## src/rtl/backdoor_scheduler.sv

```systemverilog
`default_nettype none
// +----------------------------------------------------------------------------+
// | Module : backdoor_scheduler                                                |
// | Purpose: Gives a Wishbone host access to the backdoor ports of the ROM/RAM |
// |          chips sharing the 4-bit bus. The CPU and bus chips are frozen via |
// |          halt at an instruction-cycle boundary, one access is forwarded    |
// |          to the selected target, and halt is released after an idle window.|
// | Ports  : clk_i, rst_ni (async, active-low)                                 |
// |          sync_i            CPU end-of-instruction-cycle pulse              |
// |          halt_o, busy_o    freeze request (registered) / non-idle flag     |
// |          wb_*_i / wb_*_o   host Wishbone slave side                        |
// |          t_cyc_o (one-hot), t_stb_o, t_we_o, t_addr_o, t_data_o           |
// |          t_data_i (32 bits per target), t_ack_i (per target)              |
// | Rev    : 1.0  initial release                                              |
// +----------------------------------------------------------------------------+
module backdoor_scheduler #(
  parameter int NUM_TARGETS = 7,
  parameter int SEL_LSB     = 24,
  parameter int SYNC_WAIT   = 16,
  parameter int SETTLE      = 2,
  parameter int TIMEOUT     = 15,
  parameter int LINGER      = 8
) (
  input  logic                      clk_i,
  input  logic                      rst_ni,
  input  logic                      sync_i,
  output logic                      halt_o,
  output logic                      busy_o,
  input  logic                      wb_cyc_i,
  input  logic                      wb_stb_i,
  input  logic                      wb_we_i,
  input  logic [31:0]               wb_addr_i,
  input  logic [31:0]               wb_data_i,
  output logic [31:0]               wb_data_o,
  output logic                      wb_ack_o,
  output logic                      wb_err_o,
  output logic [NUM_TARGETS-1:0]    t_cyc_o,
  output logic                      t_stb_o,
  output logic                      t_we_o,
  output logic [31:0]               t_addr_o,
  output logic [31:0]               t_data_o,
  input  logic [32*NUM_TARGETS-1:0] t_data_i,
  input  logic [NUM_TARGETS-1:0]    t_ack_i
);

  // One shared counter serves every timed state; size it for the longest wait.
  localparam int MAX_A   = (SYNC_WAIT > TIMEOUT) ? SYNC_WAIT : TIMEOUT;
  localparam int MAX_B   = (LINGER > SETTLE) ? LINGER : SETTLE;
  localparam int CNT_MAX = (MAX_A > MAX_B) ? MAX_A : MAX_B;
  localparam int CNT_W   = $clog2(CNT_MAX + 1);

  localparam logic [CNT_W-1:0] CNT_ONE     = CNT_W'(1);
  localparam logic [CNT_W-1:0] CNT_SAT     = {CNT_W{1'b1}};
  localparam logic [CNT_W-1:0] SYNC_LAST   = CNT_W'(SYNC_WAIT - 1);
  localparam logic [CNT_W-1:0] SETTLE_LAST = CNT_W'(SETTLE - 1);
  localparam logic [CNT_W-1:0] TMO_LAST    = CNT_W'(TIMEOUT - 1);
  localparam logic [CNT_W-1:0] LINGER_LAST = CNT_W'(LINGER - 1);

  localparam logic [2:0] ST_IDLE      = 3'd0;
  localparam logic [2:0] ST_WAIT_SYNC = 3'd1;
  localparam logic [2:0] ST_SETTLE    = 3'd2;
  localparam logic [2:0] ST_ACCESS    = 3'd3;
  localparam logic [2:0] ST_RESP      = 3'd4;
  localparam logic [2:0] ST_LINGER    = 3'd5;

  logic [2:0]             state_q, state_d;
  logic [CNT_W-1:0]       cnt_q, cnt_d;
  logic [31:0]            addr_q, addr_d;
  logic [31:0]            data_q, data_d;
  logic                   we_q, we_d;
  logic [2:0]             sel_q, sel_d;
  logic                   halt_q, halt_d;
  logic                   wb_ack_q, wb_ack_d;
  logic                   wb_err_q, wb_err_d;
  logic [31:0]            wb_data_q, wb_data_d;
  logic [NUM_TARGETS-1:0] t_cyc_q, t_cyc_d;
  logic                   t_stb_q, t_stb_d;

  logic                   req;
  logic                   sel_ok_q, sel_ok_d;
  logic                   ack_hit;
  logic                   resp_ok, resp_err;
  logic [31:0]            rdata;
  logic [NUM_TARGETS-1:0] onehot_d;

  // Requests are only taken while no access is outstanding.
  assign req = wb_cyc_i & wb_stb_i & ((state_q == ST_IDLE) | (state_q == ST_LINGER));

  assign sel_ok_q = ({29'd0, sel_q} < 32'(NUM_TARGETS));
  assign sel_ok_d = ({29'd0, sel_d} < 32'(NUM_TARGETS));

  // Decode from the next-cycle select so a LINGER->ACCESS shortcut drives the
  // freshly accepted target on its first ACCESS cycle.
  for (genvar k = 0; k < NUM_TARGETS; k++) begin : g_onehot
    assign onehot_d[k] = (sel_d == 3'(k));
  end

  // t_cyc_q is the live one-hot target select during ACCESS, so it directly
  // gates which ack and which read slice are honoured.
  assign ack_hit = |(t_ack_i & t_cyc_q);

  always_comb begin
    rdata = '0;
    for (int k = 0; k < NUM_TARGETS; k++) begin
      if (t_cyc_q[k]) rdata = rdata | t_data_i[32*k +: 32];
    end
  end

  // State register
  always_ff @(posedge clk_i or negedge rst_ni) begin
    if (!rst_ni) begin
      state_q   <= ST_IDLE;
      cnt_q     <= '0;
      addr_q    <= '0;
      data_q    <= '0;
      we_q      <= 1'b0;
      sel_q     <= '0;
      halt_q    <= 1'b0;
      wb_ack_q  <= 1'b0;
      wb_err_q  <= 1'b0;
      wb_data_q <= '0;
      t_cyc_q   <= '0;
      t_stb_q   <= 1'b0;
    end else begin
      state_q   <= state_d;
      cnt_q     <= cnt_d;
      addr_q    <= addr_d;
      data_q    <= data_d;
      we_q      <= we_d;
      sel_q     <= sel_d;
      halt_q    <= halt_d;
      wb_ack_q  <= wb_ack_d;
      wb_err_q  <= wb_err_d;
      wb_data_q <= wb_data_d;
      t_cyc_q   <= t_cyc_d;
      t_stb_q   <= t_stb_d;
    end
  end

  // Next-state logic
  always_comb begin
    state_d  = state_q;
    cnt_d    = cnt_q;
    addr_d   = addr_q;
    data_d   = data_q;
    we_d     = we_q;
    sel_d    = sel_q;
    resp_ok  = 1'b0;
    resp_err = 1'b0;

    if (req) begin
      addr_d = wb_addr_i;
      data_d = wb_data_i;
      we_d   = wb_we_i;
      sel_d  = wb_addr_i[SEL_LSB+2:SEL_LSB];
    end

    case (state_q)
      ST_IDLE: begin
        if (req) state_d = ST_WAIT_SYNC;
      end
      ST_WAIT_SYNC: begin
        // Giving up on sync after SYNC_WAIT cycles covers a CPU held in reset.
        if (!wb_cyc_i)                              state_d = ST_IDLE;
        else if (sync_i || (cnt_q == SYNC_LAST))    state_d = ST_SETTLE;
      end
      ST_SETTLE: begin
        if (!wb_cyc_i)                  state_d = ST_LINGER;
        else if (cnt_q == SETTLE_LAST)  state_d = ST_ACCESS;
      end
      ST_ACCESS: begin
        if (!wb_cyc_i) begin
          state_d = ST_LINGER;
        end else if (!sel_ok_q) begin
          state_d  = ST_RESP;
          resp_err = 1'b1;
        end else if (ack_hit) begin
          state_d = ST_RESP;
          resp_ok = 1'b1;
        end else if (cnt_q == TMO_LAST) begin
          state_d  = ST_RESP;
          resp_err = 1'b1;
        end
      end
      ST_RESP: begin
        state_d = ST_LINGER;
      end
      ST_LINGER: begin
        if (req)                        state_d = ST_ACCESS;
        else if (cnt_q == LINGER_LAST)  state_d = ST_IDLE;
      end
      default: state_d = ST_IDLE;
    endcase

    // Counter restarts on every state change and saturates otherwise.
    if (state_d != state_q)  cnt_d = '0;
    else if (cnt_q != CNT_SAT) cnt_d = cnt_q + CNT_ONE;
  end

  // Output logic (values registered on the edge entering the next state)
  always_comb begin
    halt_d    = (state_d == ST_SETTLE) || (state_d == ST_ACCESS) ||
                (state_d == ST_RESP)   || (state_d == ST_LINGER);
    t_cyc_d   = (state_d == ST_ACCESS) ? onehot_d : '0;
    t_stb_d   = (state_d == ST_ACCESS) && sel_ok_d;
    wb_ack_d  = resp_ok;
    wb_err_d  = resp_err;
    wb_data_d = wb_data_q;
    if (resp_ok)       wb_data_d = we_q ? 32'd0 : rdata;
    else if (resp_err) wb_data_d = 32'd0;
  end

  assign halt_o    = halt_q;
  assign busy_o    = (state_q != ST_IDLE);
  assign wb_ack_o  = wb_ack_q;
  assign wb_err_o  = wb_err_q;
  assign wb_data_o = wb_data_q;
  assign t_cyc_o   = t_cyc_q;
  assign t_stb_o   = t_stb_q;
  assign t_we_o    = we_q;
  assign t_addr_o  = addr_q;
  assign t_data_o  = data_q;

endmodule
`default_nettype wire

```

## config.mk

```make
export PLATFORM = ihp-sg13g2
export DESIGN_NAME = backdoor_scheduler
export DESIGN_NICKNAME = d
export VERILOG_FILES = /design/src/rtl/backdoor_scheduler.sv
export SDC_FILE = /design/constraint.sdc
export NUM_CORES = 1
export LEC_CHECK = 0
export ABC_CLOCK_PERIOD_IN_PS = 3750
export BUFFER_PORTS_ARGS = -buffer_cell sg13g2_buf_4
export CORE_ASPECT_RATIO = 1.1
export CORE_UTILIZATION = 49
export CTS_CLUSTER_DIAMETER = 150
export DETAILED_ROUTE_END_ITERATION = 6
export GPL_TIMING_DRIVEN = 0
export PLACE_DENSITY_LB_ADDON = 0.3
export SLEW_MARGIN = 15
export SYNTH_ARGS = -nofsm -noshare
export SYNTH_HDL_FRONTEND = slang
export SYNTH_SLANG_ARGS = --single-unit
```

## constraint.sdc

```tcl
create_clock -name clk_i -period 3.75 [get_ports clk_i]
set_input_delay 0.1875 -clock clk_i [delete_from_list [all_inputs] [get_ports clk_i]]
set_output_delay 0.1875 -clock clk_i [all_outputs]
set_load 0.03 [all_outputs]
```

; Word-level counts from Yosys, hierarchy flattened
; Index checks and enable logic that the tools add are counted.
[word_totals]
output_inout_bits = 109
register_bits = 119
in_bits = 301
[classes]
magnitude_cmp = 2
n_eq_ne = 21
bitwise = 10
add_sub_neg = 1
n_reduce_logical = 11
muxes = 35
[ops]
columns = operator, n
row1 = two-way mux 32 bit, 10
row2 = bitwise OR 32 bit, 6
row3 = two-way mux 3 bit, 12
row4 = equality test 3 bit (second input constant), 7
row5 = equality test 3 x 2 -> 1 bit (second input constant), 6
row6 = case mux 3 bit (6 select lines), 1
row7 = equality test 5 x 4 -> 1 bit (second input constant), 2
row8 = two-way mux 5 bit, 2
row9 = two-way mux 1 bit, 9
row10 = AND 7 bit, 1
row11 = two-way mux 7 bit, 1
row12 = OR reduction 7 bit, 1
row13 = equality test 3 x 1 -> 1 bit (second input constant), 2
row14 = logical NOT 3 bit, 2
row15 = < comparator 3 bit (second input constant), 2
row16 = adder 5 x 1 -> 5 bit (second input constant), 1
row17 = equality test 5 x 1 -> 1 bit (second input constant), 1
row18 = equality test 5 x 3 -> 1 bit (second input constant), 1
row19 = inequality test 5 bit (second input constant), 1
row20 = logical OR 1 bit, 4
row21 = nonzero test 2 bit, 2
row22 = inequality test 3 bit, 1
row23 = nonzero test 3 bit, 1
row24 = AND 1 bit, 2
row25 = 2 further kinds, 2

; Logic depth before layout (Yosys ltp)
; Gate-level depths: netlist of the first run.
[logic_depth]
ltp_word = 15
mapped_depth = 10
depth_no_buf = 7

; Worst setup path after synthesis of the first run
; No wires, ideal clock.
[synth_path]
path_type = reg-to-reg
startpoint = register t_cyc_q[1] (netlist: t_cyc_o[1])
endpoint = register cnt_q[2]
setup_time_ps = 135
path_slack_ps = 2492
arrival_time_ps = 1123
stages_incl_launch_ff = 8
cell_sequence = dfrbpq_1 buf_2 a22oi_1 and4_2 nand3b_1 and2_1 mux2_2 nor4_2
[synth_between]
elab_chain_len = 8
word_cells_on_any_way = 9
classes_between = 1 x eq/ne / 5 x mux / 1 x bitwise / 2 x reduce/logical
[synth_rtl]
columns = element, line_no
row1 = from (decl), 76  ; logic [NUM_TARGETS-1:0] t_cyc_q, t_cyc_d;
row2 = from (signal assigned), 135  ; t_cyc_q <= t_cyc_d;
row3 = AND 7 bit *, 100  ; assign ack_hit = |(t_ack_i & t_cyc_q);
row4 = OR reduction 7 bit *, 100
row5 = two-way mux 3 bit *, 177  ; end else if (ack_hit) begin
row6 = two-way mux 3 bit *, 174  ; end else if (!sel_ok_q) begin
row7 = two-way mux 3 bit *, 172  ; if (!wb_cyc_i) begin
row8 = case mux 3 bit (6 select lines) *, 158  ; case (state_q)
row9 = inequality test 3 bit *, 196  ; if (state_d != state_q) cnt_d = '0;
row10 = two-way mux 5 bit or nonzero test 2 bit (tied branches), --
row11 = to (signal assigned), 126  ; cnt_q <= cnt_d;
row12 = to (decl), 67  ; logic [CNT_W-1:0] cnt_q, cnt_d;
; Mark *: on every way between the ends. The rest lies on a longest branch, timed or not.
; A chain may end at the register's enable or synchronous reset.

; Final worst setup path of the first run
[layout_path]
startpoint = input wb_cyc_i
endpoint = register addr_q[30] (netlist: t_addr_o[30])
[layout_between]
elab_chain_len = 2
[layout_rtl]
columns = element, line_no
row1 = from (decl), 29  ; input logic wb_cyc_i,
row2 = AND 1 bit (2 in series), 87  ; assign req = wb_cyc_i & wb_stb_i & ((state_q == ST_IDLE) | (state_q == ST_LINGER));
row3 = to (signal assigned), 127  ; addr_q <= addr_d;
row4 = to (decl), 68  ; logic [31:0] addr_q, addr_d;
; Every way passes these cells.

==> flow_summary_export.csv, run 1 <==
group,metric,value,unit
synth,ys_types,34,
detailed_routing,routed_wl,47970,um
pwr,irDropWorstVdd,3981,uV
detailed_routing,detail_route.vias_per_cell,6.862,
timing,hold_viol_final,0,
critical_path,start_kind,"input pin",
pwr,internal_power,4.567,mW
placement,gp_congestion,0.5859,
pwr,clkPwrFrac,0.287,
synth,ys_ff_latch,119,
synth,ys_seq_area_frac,0.5256,
finish,final_nets,1421,
critical_path,cp.required,3.98,ns
clocking,htreeDepth,5,
critical_path,crit_arrival,2.36,ns
timing,finalCriticalPeriod,2.137,ns
finish,mostFrequentLayoutCell,"buf_4",
timing,skew,0.009784,ns
timing,tightest_slew,0.3355,ns
detailed_routing,wl_metal3,19640,um
detailed_routing,metal2_length,22970,um
min_path,hold_class,"input pin to register",
clocking,cts_buffer_depth,3,
global_route,first_global_vias,6866,
global_route,grt_max_degree,17,
clocking,clk_pin_slew_worst_paths,0.02,ns
global_route,track_usage,0.1670,
run_status,status,"complete, but fails checks",
timing,max_freq,468.0,MHz
finish,fin_cells,1127,
finish,layout_common_cells,"buf_4, dfrbpq_1, a22oi_1, buf_1, nand2_1",
run_status,failed_checks,"max-fanout violations",
synth,synthCells,575,
synth,netlist_area,11100,um2
global_route,grt_antenna_before_repair,0,
finish,drive_above_1_share,0.4499,
detailed_routing,firstDrtPassIters,4,
critical_path,path_class,"input pin to register",
detailed_routing,vias,7734,
detailed_routing,drc_errors,0,
detailed_routing,wl_per_cell,42.57,um
clocking,cts-root-buf,"buf_8",
finish,antenna_cells,0,
timing,slew_violations,0,
pwr,sequentialPowerShare,0.390,
timing,fin_tns_setup,0,ns
pwr,combPwrFrac,0.323,
timing,drv_fanout,1,
synth,yosysWarnings,1,
clocking,clock_sinks,119,
detailed_routing,postRouteAntennaNets,0,
clocking,cts_tree,"built",
finish,area_delta_synth_final,75.21,%
pwr,p_per_area,322.5,nW/um2
detailed_routing,first_iter_violations,874,
synth,synth_fp_nets,876,
synth,synth.avg_cell_area,19.30,um2
floorplan,ios,410,
timing,slew_headroom,0.8662,
placement,dp.cells,1042,
placement,io_buffers,408,
timing,holdWs,0.01887,ns
global_route,grt_pass1_wl,60370,um
finish,post-route-util,0.8769,
floorplan,fp.coreArea,22170,um2
floorplan,die_y,192.8,um
detailed_routing,routed.top_layer,"Metal5",
clocking,clk_latency,0.37,ns
timing,fin_crit_sh,0.5698,
pwr,p_sw,1.703,mW
pwr,power_switching_share,0.2715,
timing,rsz0062_at_grt,"no",
floorplan,die_w,178.5,um
floorplan,row_count,41,
floorplan,start_util,0.5005,
global_route,grt.overflow.total,0,
floorplan,die_area,34410,um2
placement,hpwl,36290,um
clocking,cts_resized,0,
critical_path,worstSetupEndpointType,"register",
clocking,cts_buffers,49,
run,cap_violations,0,
critical_path,crit_fanout,8,
floorplan,tapCellCount,0,
pwr,leakage,409.3,nW
timing,finalSetupViolCount,0,
detailed_routing,wl_metal4,5233,um
## area by class of cell
class	instances	area, um2
fill	698	2729
timing repair buffer	494	6791
inverter	8	45.36
clock buffer	49	1504
buffer	54	678.6
clock inverter	9	48.99
multi-input combinational	394	4541
sequential	119	5830
## critical path, stage by stage
cell and delay, ns:
dlygate4sd3_1 0.37, buf_8 0.09, buf_1 0.16, nand2_1 0.17, nor3_2 0.11, buf_2 0.15
buf_4 0.14, buf_1 0.27, buf_4 0.20, buf_1 0.25, mux2_1 0.26
## registers in the layout, indices dropped and copies added, names as in the netlist
signal and cells:
t_addr_o 32, t_data_o 32, wb_data_o 32, t_cyc_o 7, cnt_q 5, sel_q 3, state_q 3, halt_o 1
t_stb_o 1, t_we_o 1, wb_ack_o 1, wb_err_o 1
## power by group through the flow
| stage | Combinational (mW) | Clock [mW] | Sequential (mW) |
|---|---|---|---|
| floorplan | 0.750 | 0 | 2.73 |
| finish | 2.02 | 1.80 | 2.45 |
| global placement | 1.87 | 0 | 2.43 |
| detailed placement | 1.95 | 0 | 2.44 |
| CTS | 1.98 | 1.78 | 2.44 |
| global route | 2.12 | 1.85 | 2.47 |
## cells by family after synthesis
kind of cell / synth area share
xor+xnor: 0.001309
simple gates: 0.1531
buf+inv: 0.06527
compound gates: 0.1431
mux: 0.1116
flops: 0.5256
## synth_stat cells
| master | count | area [um2] |
|---|---|---|
| a21o_1 | 1 | 12.70 |
| a21oi_1 | 8 | 72.58 |
| a21oi_2 | 2 | 29.03 |
| a22oi_1 | 104 | 1128 |
| and2_1 | 6 | 54.43 |
| and3_1 | 3 | 38.10 |
| and4_1 | 33 | 479.0 |
| and4_2 | 1 | 16.33 |
| buf_1 | 22 | 159.7 |
| buf_2 | 10 | 90.72 |
| buf_4 | 10 | 145.2 |
| buf_8 | 12 | 283.0 |
| dfrbpq_1 | 119 | 5830 |
| inv_1 | 7 | 38.10 |
| inv_2 | 1 | 7.258 |
| mux2_1 | 66 | 1198 |
| mux2_2 | 2 | 39.92 |
| nand2_1 | 69 | 500.8 |
| nand2_2 | 7 | 76.20 |
| nand2b_1 | 4 | 36.29 |
| nand3_1 | 7 | 63.50 |
| nand3b_1 | 2 | 25.40 |
| nand4_1 | 3 | 32.66 |
| nor2_1 | 10 | 72.58 |
| nor2b_1 | 6 | 54.43 |
| nor2b_2 | 1 | 12.70 |
| nor3_1 | 8 | 72.58 |
| nor3_2 | 1 | 16.33 |
| nor4_1 | 3 | 32.66 |
| nor4_2 | 3 | 65.32 |
| o21ai_1 | 38 | 344.7 |
| or2_1 | 4 | 36.29 |
| or3_1 | 1 | 12.70 |
| xor2_1 | 1 | 14.52 |
## worst paths after layout
| check | startpoint | endpoint | depth (start not counted) | slack, ns |
|---|---|---|---|---|
| max | wb_cyc_i | t_addr_o[30]$_DFFE_PN0P_ | 11 | 1.61 |
| min | wb_data_i[0] | t_data_o[0]$_DFFE_PN0P_ | 2 | 0.02 |
| max reg2reg | state_q[2]$_DFF_PN0_ | t_addr_o[30]$_DFFE_PN0P_ | 10 | 1.70 |
| min reg2reg | wb_data_o[26]$_DFFE_PN0P_ | wb_data_o[26]$_DFFE_PN0P_ | 2 | 0.30 |
| max in group asynchronous | rst_ni | t_addr_o[6]$_DFFE_PN0P_ | 5 | 2.76 |
| min in group asynchronous | rst_ni | wb_err_o$_DFF_PN0_ | 3 | 0.35 |
## layer usage
layer   global-route usage  vias to the layer above
Metal2              0.4334                     3767
Metal5                   0                        -
Metal4             0.01871                       14
Metal3              0.2382                      607
Metal1                   -                     3346
## what timing repair did
action / 4_1_cts / 5_1_grt
endpoints found under the hold margin: 14 / 14
setup endpoints to repair: 0 / 0
hold buffers: 13 / 14
setup buffers: 0 / 0
## through the flow
step           cell area [um2]  power (mW)  setup slack, ns
2_1_floorplan            11100       3.483            2.492
3_3_place_gp             17020       4.302            2.405
3_5_place_dp             17450       4.389            1.783
4_1_cts                  19210       6.197            1.727
5_1_grt                  19440       6.435            1.531
6_report                 19440       6.270            1.613
Power figures use the tool's default switching activity.
==> inputs of run 2 (changes only) <==
- ABC_CLOCK_PERIOD_IN_PS: 3750 -> 1920
- CORE_UTILIZATION: 49 -> 41
- clock period: 3.75 -> 1.92 ns (I/O delays scaled with it)
==> run 2 against run 1 <==
Against the previous run: the flow still finishes with violations (max-fanout violations); cell count rose by 3.4%; via count is 5.1% lower; sequential cell count unchanged; power up 95%; first-iteration DRC count is 33% lower; combinational power increased by 97%; die area is 16% higher; final area grew 3.3%; largest power group unchanged.
==> flow_summary_export.csv, run 2 (synthesis gave the netlist of run 1 again) <==
group,metric,value,unit
detailed_routing,vias,7336,
pwr,sequentialPowerShare,0.390,
clocking,cts_buffer_depth,3,
finish,antenna_cells,0,
detailed_routing,first_iter_violations,588,
clocking,clk_pin_slew_worst_paths,0.03,ns
critical_path,crit_fanout,8,
timing,fin_tns_setup,0,ns
pwr,p_sw,3.244,mW
finish,area_delta_synth_final,80.95,%
timing,slew_headroom,0.8637,
timing,slew_violations,0,
critical_path,cp.required,2.16,ns
global_route,first_global_vias,7133,
global_route,grt.overflow.total,0,
floorplan,die_area,39810,um2
placement,preCtsSetupSlack,-0.01271,ns
pwr,clkPwrFrac,0.284,
detailed_routing,routed_wl,46150,um
run_status,failed_checks,"max-fanout violations",
detailed_routing,detail_route.vias_per_cell,6.297,
run,cap_violations,0,
clocking,post-cts-setup-buffers,0,
floorplan,row_count,45,
floorplan,die_y,207.5,um
placement,io_buffers,408,
critical_path,worstSetupEndpointType,"register",
clocking,cts_buffers,49,
critical_path,start_kind,"input pin",
pwr,internal_power,8.966,mW
pwr,leakage,652.6,nW
floorplan,tapCellCount,0,
min_path,hold_class,"input pin to register",
pwr,irDropWorstVdd,11190,uV
timing,fin_ws,0.1250,ns
critical_path,rrSetupSlack,0.13,ns
timing,tightest_slew,0.3418,ns
pwr,p_per_area,608.2,nW/um2
global_route,grt_max_degree,17,
placement,hpwl,36100,um
clocking,clk_latency,0.37,ns
finish,layout_common_cells,"buf_4, dfrbpq_1, a22oi_1, buf_1, nand2_1",
timing,fin_crit_sh,0.9349,
finish,mostFrequentLayoutCell,"buf_4",
finish,final_nets,1459,
detailed_routing,firstDrtPassIters,4,
detailed_routing,postRouteAntennaNets,0,
timing,max_freq,557.1,MHz
clocking,cts_tree,"built",
finish,drive_above_1_share,0.4386,
detailed_routing,drc_errors,0,
floorplan,start_util,0.4168,
critical_path,crit_arrival,2.04,ns
floorplan,fp.coreArea,26620,um2
timing,drv_fanout,1,
clocking,clock_sinks,119,
timing,rsz0062_at_grt,"no",
global_route,grt_antenna_before_repair,0,
pwr,power_switching_share,0.2657,
timing,hold_viol_final,0,
placement,gp_congestion,0.5550,
run_status,status,"complete, but fails checks",
timing,finalSetupViolCount,0,
global_route,grt_pass1_wl,62800,um
detailed_routing,wl_per_cell,39.61,um
critical_path,path_class,"input pin to register",
global_route,track_usage,0.1496,
floorplan,die_w,191.8,um
floorplan,ios,410,
timing,skew,0.009431,ns
timing,finalCriticalPeriod,1.795,ns
clocking,htreeDepth,5,
pwr,combPwrFrac,0.325,
clocking,cts-root-buf,"buf_8",
==> run 2: critical path, stage by stage <==
cell and delay [ns]:
dlygate4sd3_1 0.37, buf_8 0.09, buf_1 0.16, nand2_1 0.18, nor3_2 0.11, buf_2 0.14, buf_4 0.13, buf_2 0.18
buf_4 0.15, buf_1 0.21, mux2_1 0.21
==> run 2: path summary, 6_finish.rpt <==
kind | end | from | cells past startpoint
hold reg to reg | wb_data_o[31]$_DFFE_PN0P_ | wb_data_o[31]$_DFFE_PN0P_ | 2
hold / removal | wb_data_o[23]$_DFFE_PN0P_ | t_data_i[151] | 4
min in group asynchronous | t_addr_o[19]$_DFFE_PN0P_ | rst_ni | 3
setup reg to reg | t_data_o[19]$_DFFE_PN0P_ | state_q[2]$_DFF_PN0_ | 10
max in group asynchronous | t_addr_o[23]$_DFFE_PN0P_ | rst_ni | 6
setup / recovery | t_data_o[19]$_DFFE_PN0P_ | wb_cyc_i | 11
==> run 2: metrics by stage <==
stage | std cells | utilization | instance area [um2] | total power, mW | hold WS (ns)
2_1_floorplan | 575 | - | 11100 | 6.802 | 0.1930
3_3_place_gp | 983 | 0.6393 | 17020 | 8.412 | 0.2696
3_5_place_dp | 1041 | 0.6551 | 17440 | 8.561 | 0.2557
4_1_cts | 1165 | 0.7541 | 20070 | 12.13 | 0.01266
5_1_grt | 1165 | 0.7543 | 20080 | 12.60 | 0.004245
6_report | 1165 | 0.7543 | 20080 | 12.21 | 0.02920
==> run 2: repair_timing <==
| item | 4_1_cts | 5_1_grt |
|---|---|---|
| hold endpoints to repair | 69 | 0 |
| hold buffers | 66 | 0 |
| gates cloned | 0 | 0 |
| pin swaps | 0 | 0 |
| gates resized for setup | 1 | 3 |
| endpoints found under the setup margin | 16 | 12 |
==> run 2: cell type report <==
| class | count | area, um2 |
|---|---|---|
| Buffer | 54 | 678.6 |
| Clock buffer | 49 | 1504 |
| Clock inverter | 9 | 48.99 |
| Fill cell | 1053 | 6541 |
| Inverter | 8 | 45.36 |
| Multi-Input combinational cell | 394 | 4541 |
| Sequential cell | 119 | 5830 |
| Timing Repair Buffer | 532 | 7428 |
==> run 2: power groups by stage <==
stage	logic, mW	clock network, mW	registers [mW]
2_1_floorplan	1.47	0	5.34
4_1_cts	3.92	3.47	4.75
5_1_grt	4.16	3.62	4.82
3_3_place_gp	3.67	0	4.74
6_report	3.97	3.47	4.77
3_5_place_dp	3.82	0	4.74
==> run 2: layer usage <==
metal	GRT usage	vias up	wire, um
Metal2	0.3821	3553	22880
Metal5	0	-	39
Metal4	0.01619	2	3406
Metal1	-	3416	-
Metal3	0.2193	365	19820
==> inputs of run 3 (changes only) <==
- ABC_CLOCK_PERIOD_IN_PS: 1920 -> 1800
- CORE_UTILIZATION: 41 -> 46
- clock period: 1.92 -> 1.8 ns (I/O delays scaled with it)
==> run 3 against run 2 <==
Against the previous run: the flow still finishes with violations (max-fanout violations); sequential cell count unchanged; setup slack got worse by 0.017 ns; wire length is 3.9% higher; via count rose by 4.5%; count of clock-buffer cells in the layout did not move; final area grew 0.22%; clock skew is 0.0068 ns higher; die area shrank 9.0%; critical endpoint is now t_addr_o[4]$_DFFE_PN0P_; register-to-register slack got worse by 0.02 ns.
==> flow_summary_export.csv, run 3 (synthesis gave the netlist of run 1 again) <==
group,metric,value,unit
floorplan,fp.coreArea,23390,um2
min_path,hold_class,"input pin to register",
critical_path,path_class,"input pin to register",
timing,skew,0.01619,ns
clocking,clk_pin_slew_worst_paths,0.03,ns
floorplan,start_util,0.4743,
timing,holdWs,0.03917,ns
timing,hold_viol_final,0,
global_route,grt_pass1_wl,66300,um
floorplan,ios,410,
clocking,htreeDepth,5,
placement,io_buffers,408,
timing,fin_ws,0.1078,ns
floorplan,row_count,42,
pwr,p_per_area,654.1,nW/um2
clocking,cts_buffers,49,
global_route,first_global_vias,7342,
detailed_routing,drc_errors,0,
timing,finalSetupViolCount,0,
critical_path,crit_arrival,1.93,ns
global_route,metal4_usage,0.02156,
finish,nFillCells,746,
critical_path,crit_fanout,8,
run,cap_violations,0,
global_route,grt_antenna_before_repair,0,
global_route,metal3_usage,0.2488,
run_status,failed_checks,"max-fanout violations",
clocking,clock_sinks,119,
clocking,cts_tree,"built",
placement,hpwl,36250,um
floorplan,tapCellCount,0,
pwr,leakage,461.4,nW
clocking,cts-root-buf,"buf_8",
pwr,p_sw,3.577,mW
critical_path,cpMostUsedCell,"buf_2",
detailed_routing,first_iter_violations,609,
global_route,grt.overflow.total,0,
floorplan,die_w,183.1,um
finish,post-route-util,0.8600,
clocking,clk_latency,0.38,ns
timing,fin_crit_sh,0.9401,
detailed_routing,postRouteAntennaNets,0,
critical_path,path_cells,"dlygate4sd3_1 -> buf_8 -> buf_1 -> nand2_2 -> nor3_2 -> buf_2 -> buf_4 -> buf_2 -> buf_4 -> buf_2 -> mux2_1",
pwr,power_switching_share,0.2718,
pwr,combPwrFrac,0.327,
global_route,grt_use_metal2,0.4409,
critical_path,worstSetupEndpointType,"register",
pwr,clkPwrFrac,0.285,
finish,mostFrequentLayoutCell,"buf_4",
timing,slew_violations,0,
global_route,track_usage,0.1720,
timing,max_freq,591.0,MHz
pwr,power,13.16,mW
critical_path,start_kind,"input pin",
pwr,irDropWorstVdd,18240,uV
timing,fin_tns_setup,0,ns
floorplan,die_y,197.9,um
detailed_routing,wl_per_cell,41.05,um
timing,drv_fanout,1,
finish,layout_common_cells,"buf_4, dfrbpq_1, a22oi_1, buf_1, nand2_1",
global_route,grt_max_degree,17,
finish,drive_above_1_share,0.4461,
detailed_routing,firstDrtPassIters,5,
pwr,internal_power,9.583,mW
finish,final_nets,1462,
critical_path,cp.required,2.04,ns
finish,antenna_cells,0,
clocking,cts_buffer_depth,3,
timing,finalCriticalPeriod,1.692,ns
timing,slew_headroom,0.8653,
detailed_routing,vias,7667,
critical_path,cpMaxStageDelayCell,"dlygate4sd3_1",
critical_path,worst_path_largest_cell_delay,0.37,ns
detailed_routing,detail_route.vias_per_cell,6.564,
global_route,busiest_layer,"Metal2",
run_status,status,"complete, but fails checks",
placement,gp_congestion,0.5993,
floorplan,die_area,36230,um2
detailed_routing,routed_wl,47950,um
placement,preCtsSetupSlack,-0.1279,ns
finish,area_delta_synth_final,81.34,%
pwr,sequentialPowerShare,0.388,
timing,tightest_slew,0.3377,ns
timing,rsz0062_at_grt,"no",
-- run 3: cell types whose count changed in the layout (fill, tap and decap cells not counted), sizes merged --
cell / delta
buf: +3
-- run 3: worst max-delay path: cells and delay by family --
kind | cells | cell delay, ns
buffers and inverters | 8 | 1.39
multiplexers | 1 | 0.21
AND/OR/NAND/NOR | 2 | 0.23
-- run 3: power groups by stage --
| stage | sequential, mW | combinational (mW) | clock [mW] |
|---|---|---|---|
| global route | 5.16 | 4.49 | 3.88 |
| finish | 5.11 | 4.30 | 3.75 |
| CTS | 5.08 | 4.19 | 3.71 |
| global placement | 5.05 | 3.90 | 0 |
| detailed placement | 5.07 | 4.07 | 0 |
| floorplan | 5.69 | 1.56 | 0 |
-- run 3: final timing paths --
path	start	end	slack [ns]	cells past startpoint
min	t_data_i[151]	wb_data_o[23]$_DFFE_PN0P_	0.04	4
max in group asynchronous	rst_ni	t_data_o[10]$_DFFE_PN0P_	0.39	7
min reg2reg	wb_data_o[28]$_DFFE_PN0P_	wb_data_o[28]$_DFFE_PN0P_	0.29	2
min in group asynchronous	rst_ni	wb_data_o[22]$_DFFE_PN0P_	0.12	2
max reg2reg	state_q[2]$_DFF_PN0_	t_addr_o[4]$_DFFE_PN0P_	0.11	10
max	wb_cyc_i	t_addr_o[4]$_DFFE_PN0P_	0.11	11
-- run 3: layout make-up --
cell class	count	area, um2	area share
Timing Repair Buffer	535	7464	0.3710
Sequential cell	119	5830	0.2897
Multi-Input combinational cell	394	4549	0.2261
Clock buffer	49	1504	0.07476
Buffer	54	678.6	0.03373
Clock inverter	9	48.99	0.002435
Inverter	8	45.36	0.002254
-- run 3: timing repair --
action,in CTS,in global routing
pin swaps,0,1
endpoints found under the hold margin,68,0
setup buffers,0,3
hold buffers,66,0
setup endpoints to repair,40,64
gates cloned,0,0
gates resized for setup,3,10
-- run 3: per-layer routing --
layer	wire length [um]	up-vias	part of all wire
Metal2	23380	3727	0.49
Metal3	19950	502	0.42
Metal5	128	-	0.0027
Metal1	-	3427	-
Metal4	4495	11	0.094
-- run 3: per-stage QoR --
stage	std cells	cell area (um2)
after CTS	1165	20070
after floorplan	575	11100
final	1168	20120
after detailed placement	1041	17440
after global routing	1168	20120
after global placement	983	17020
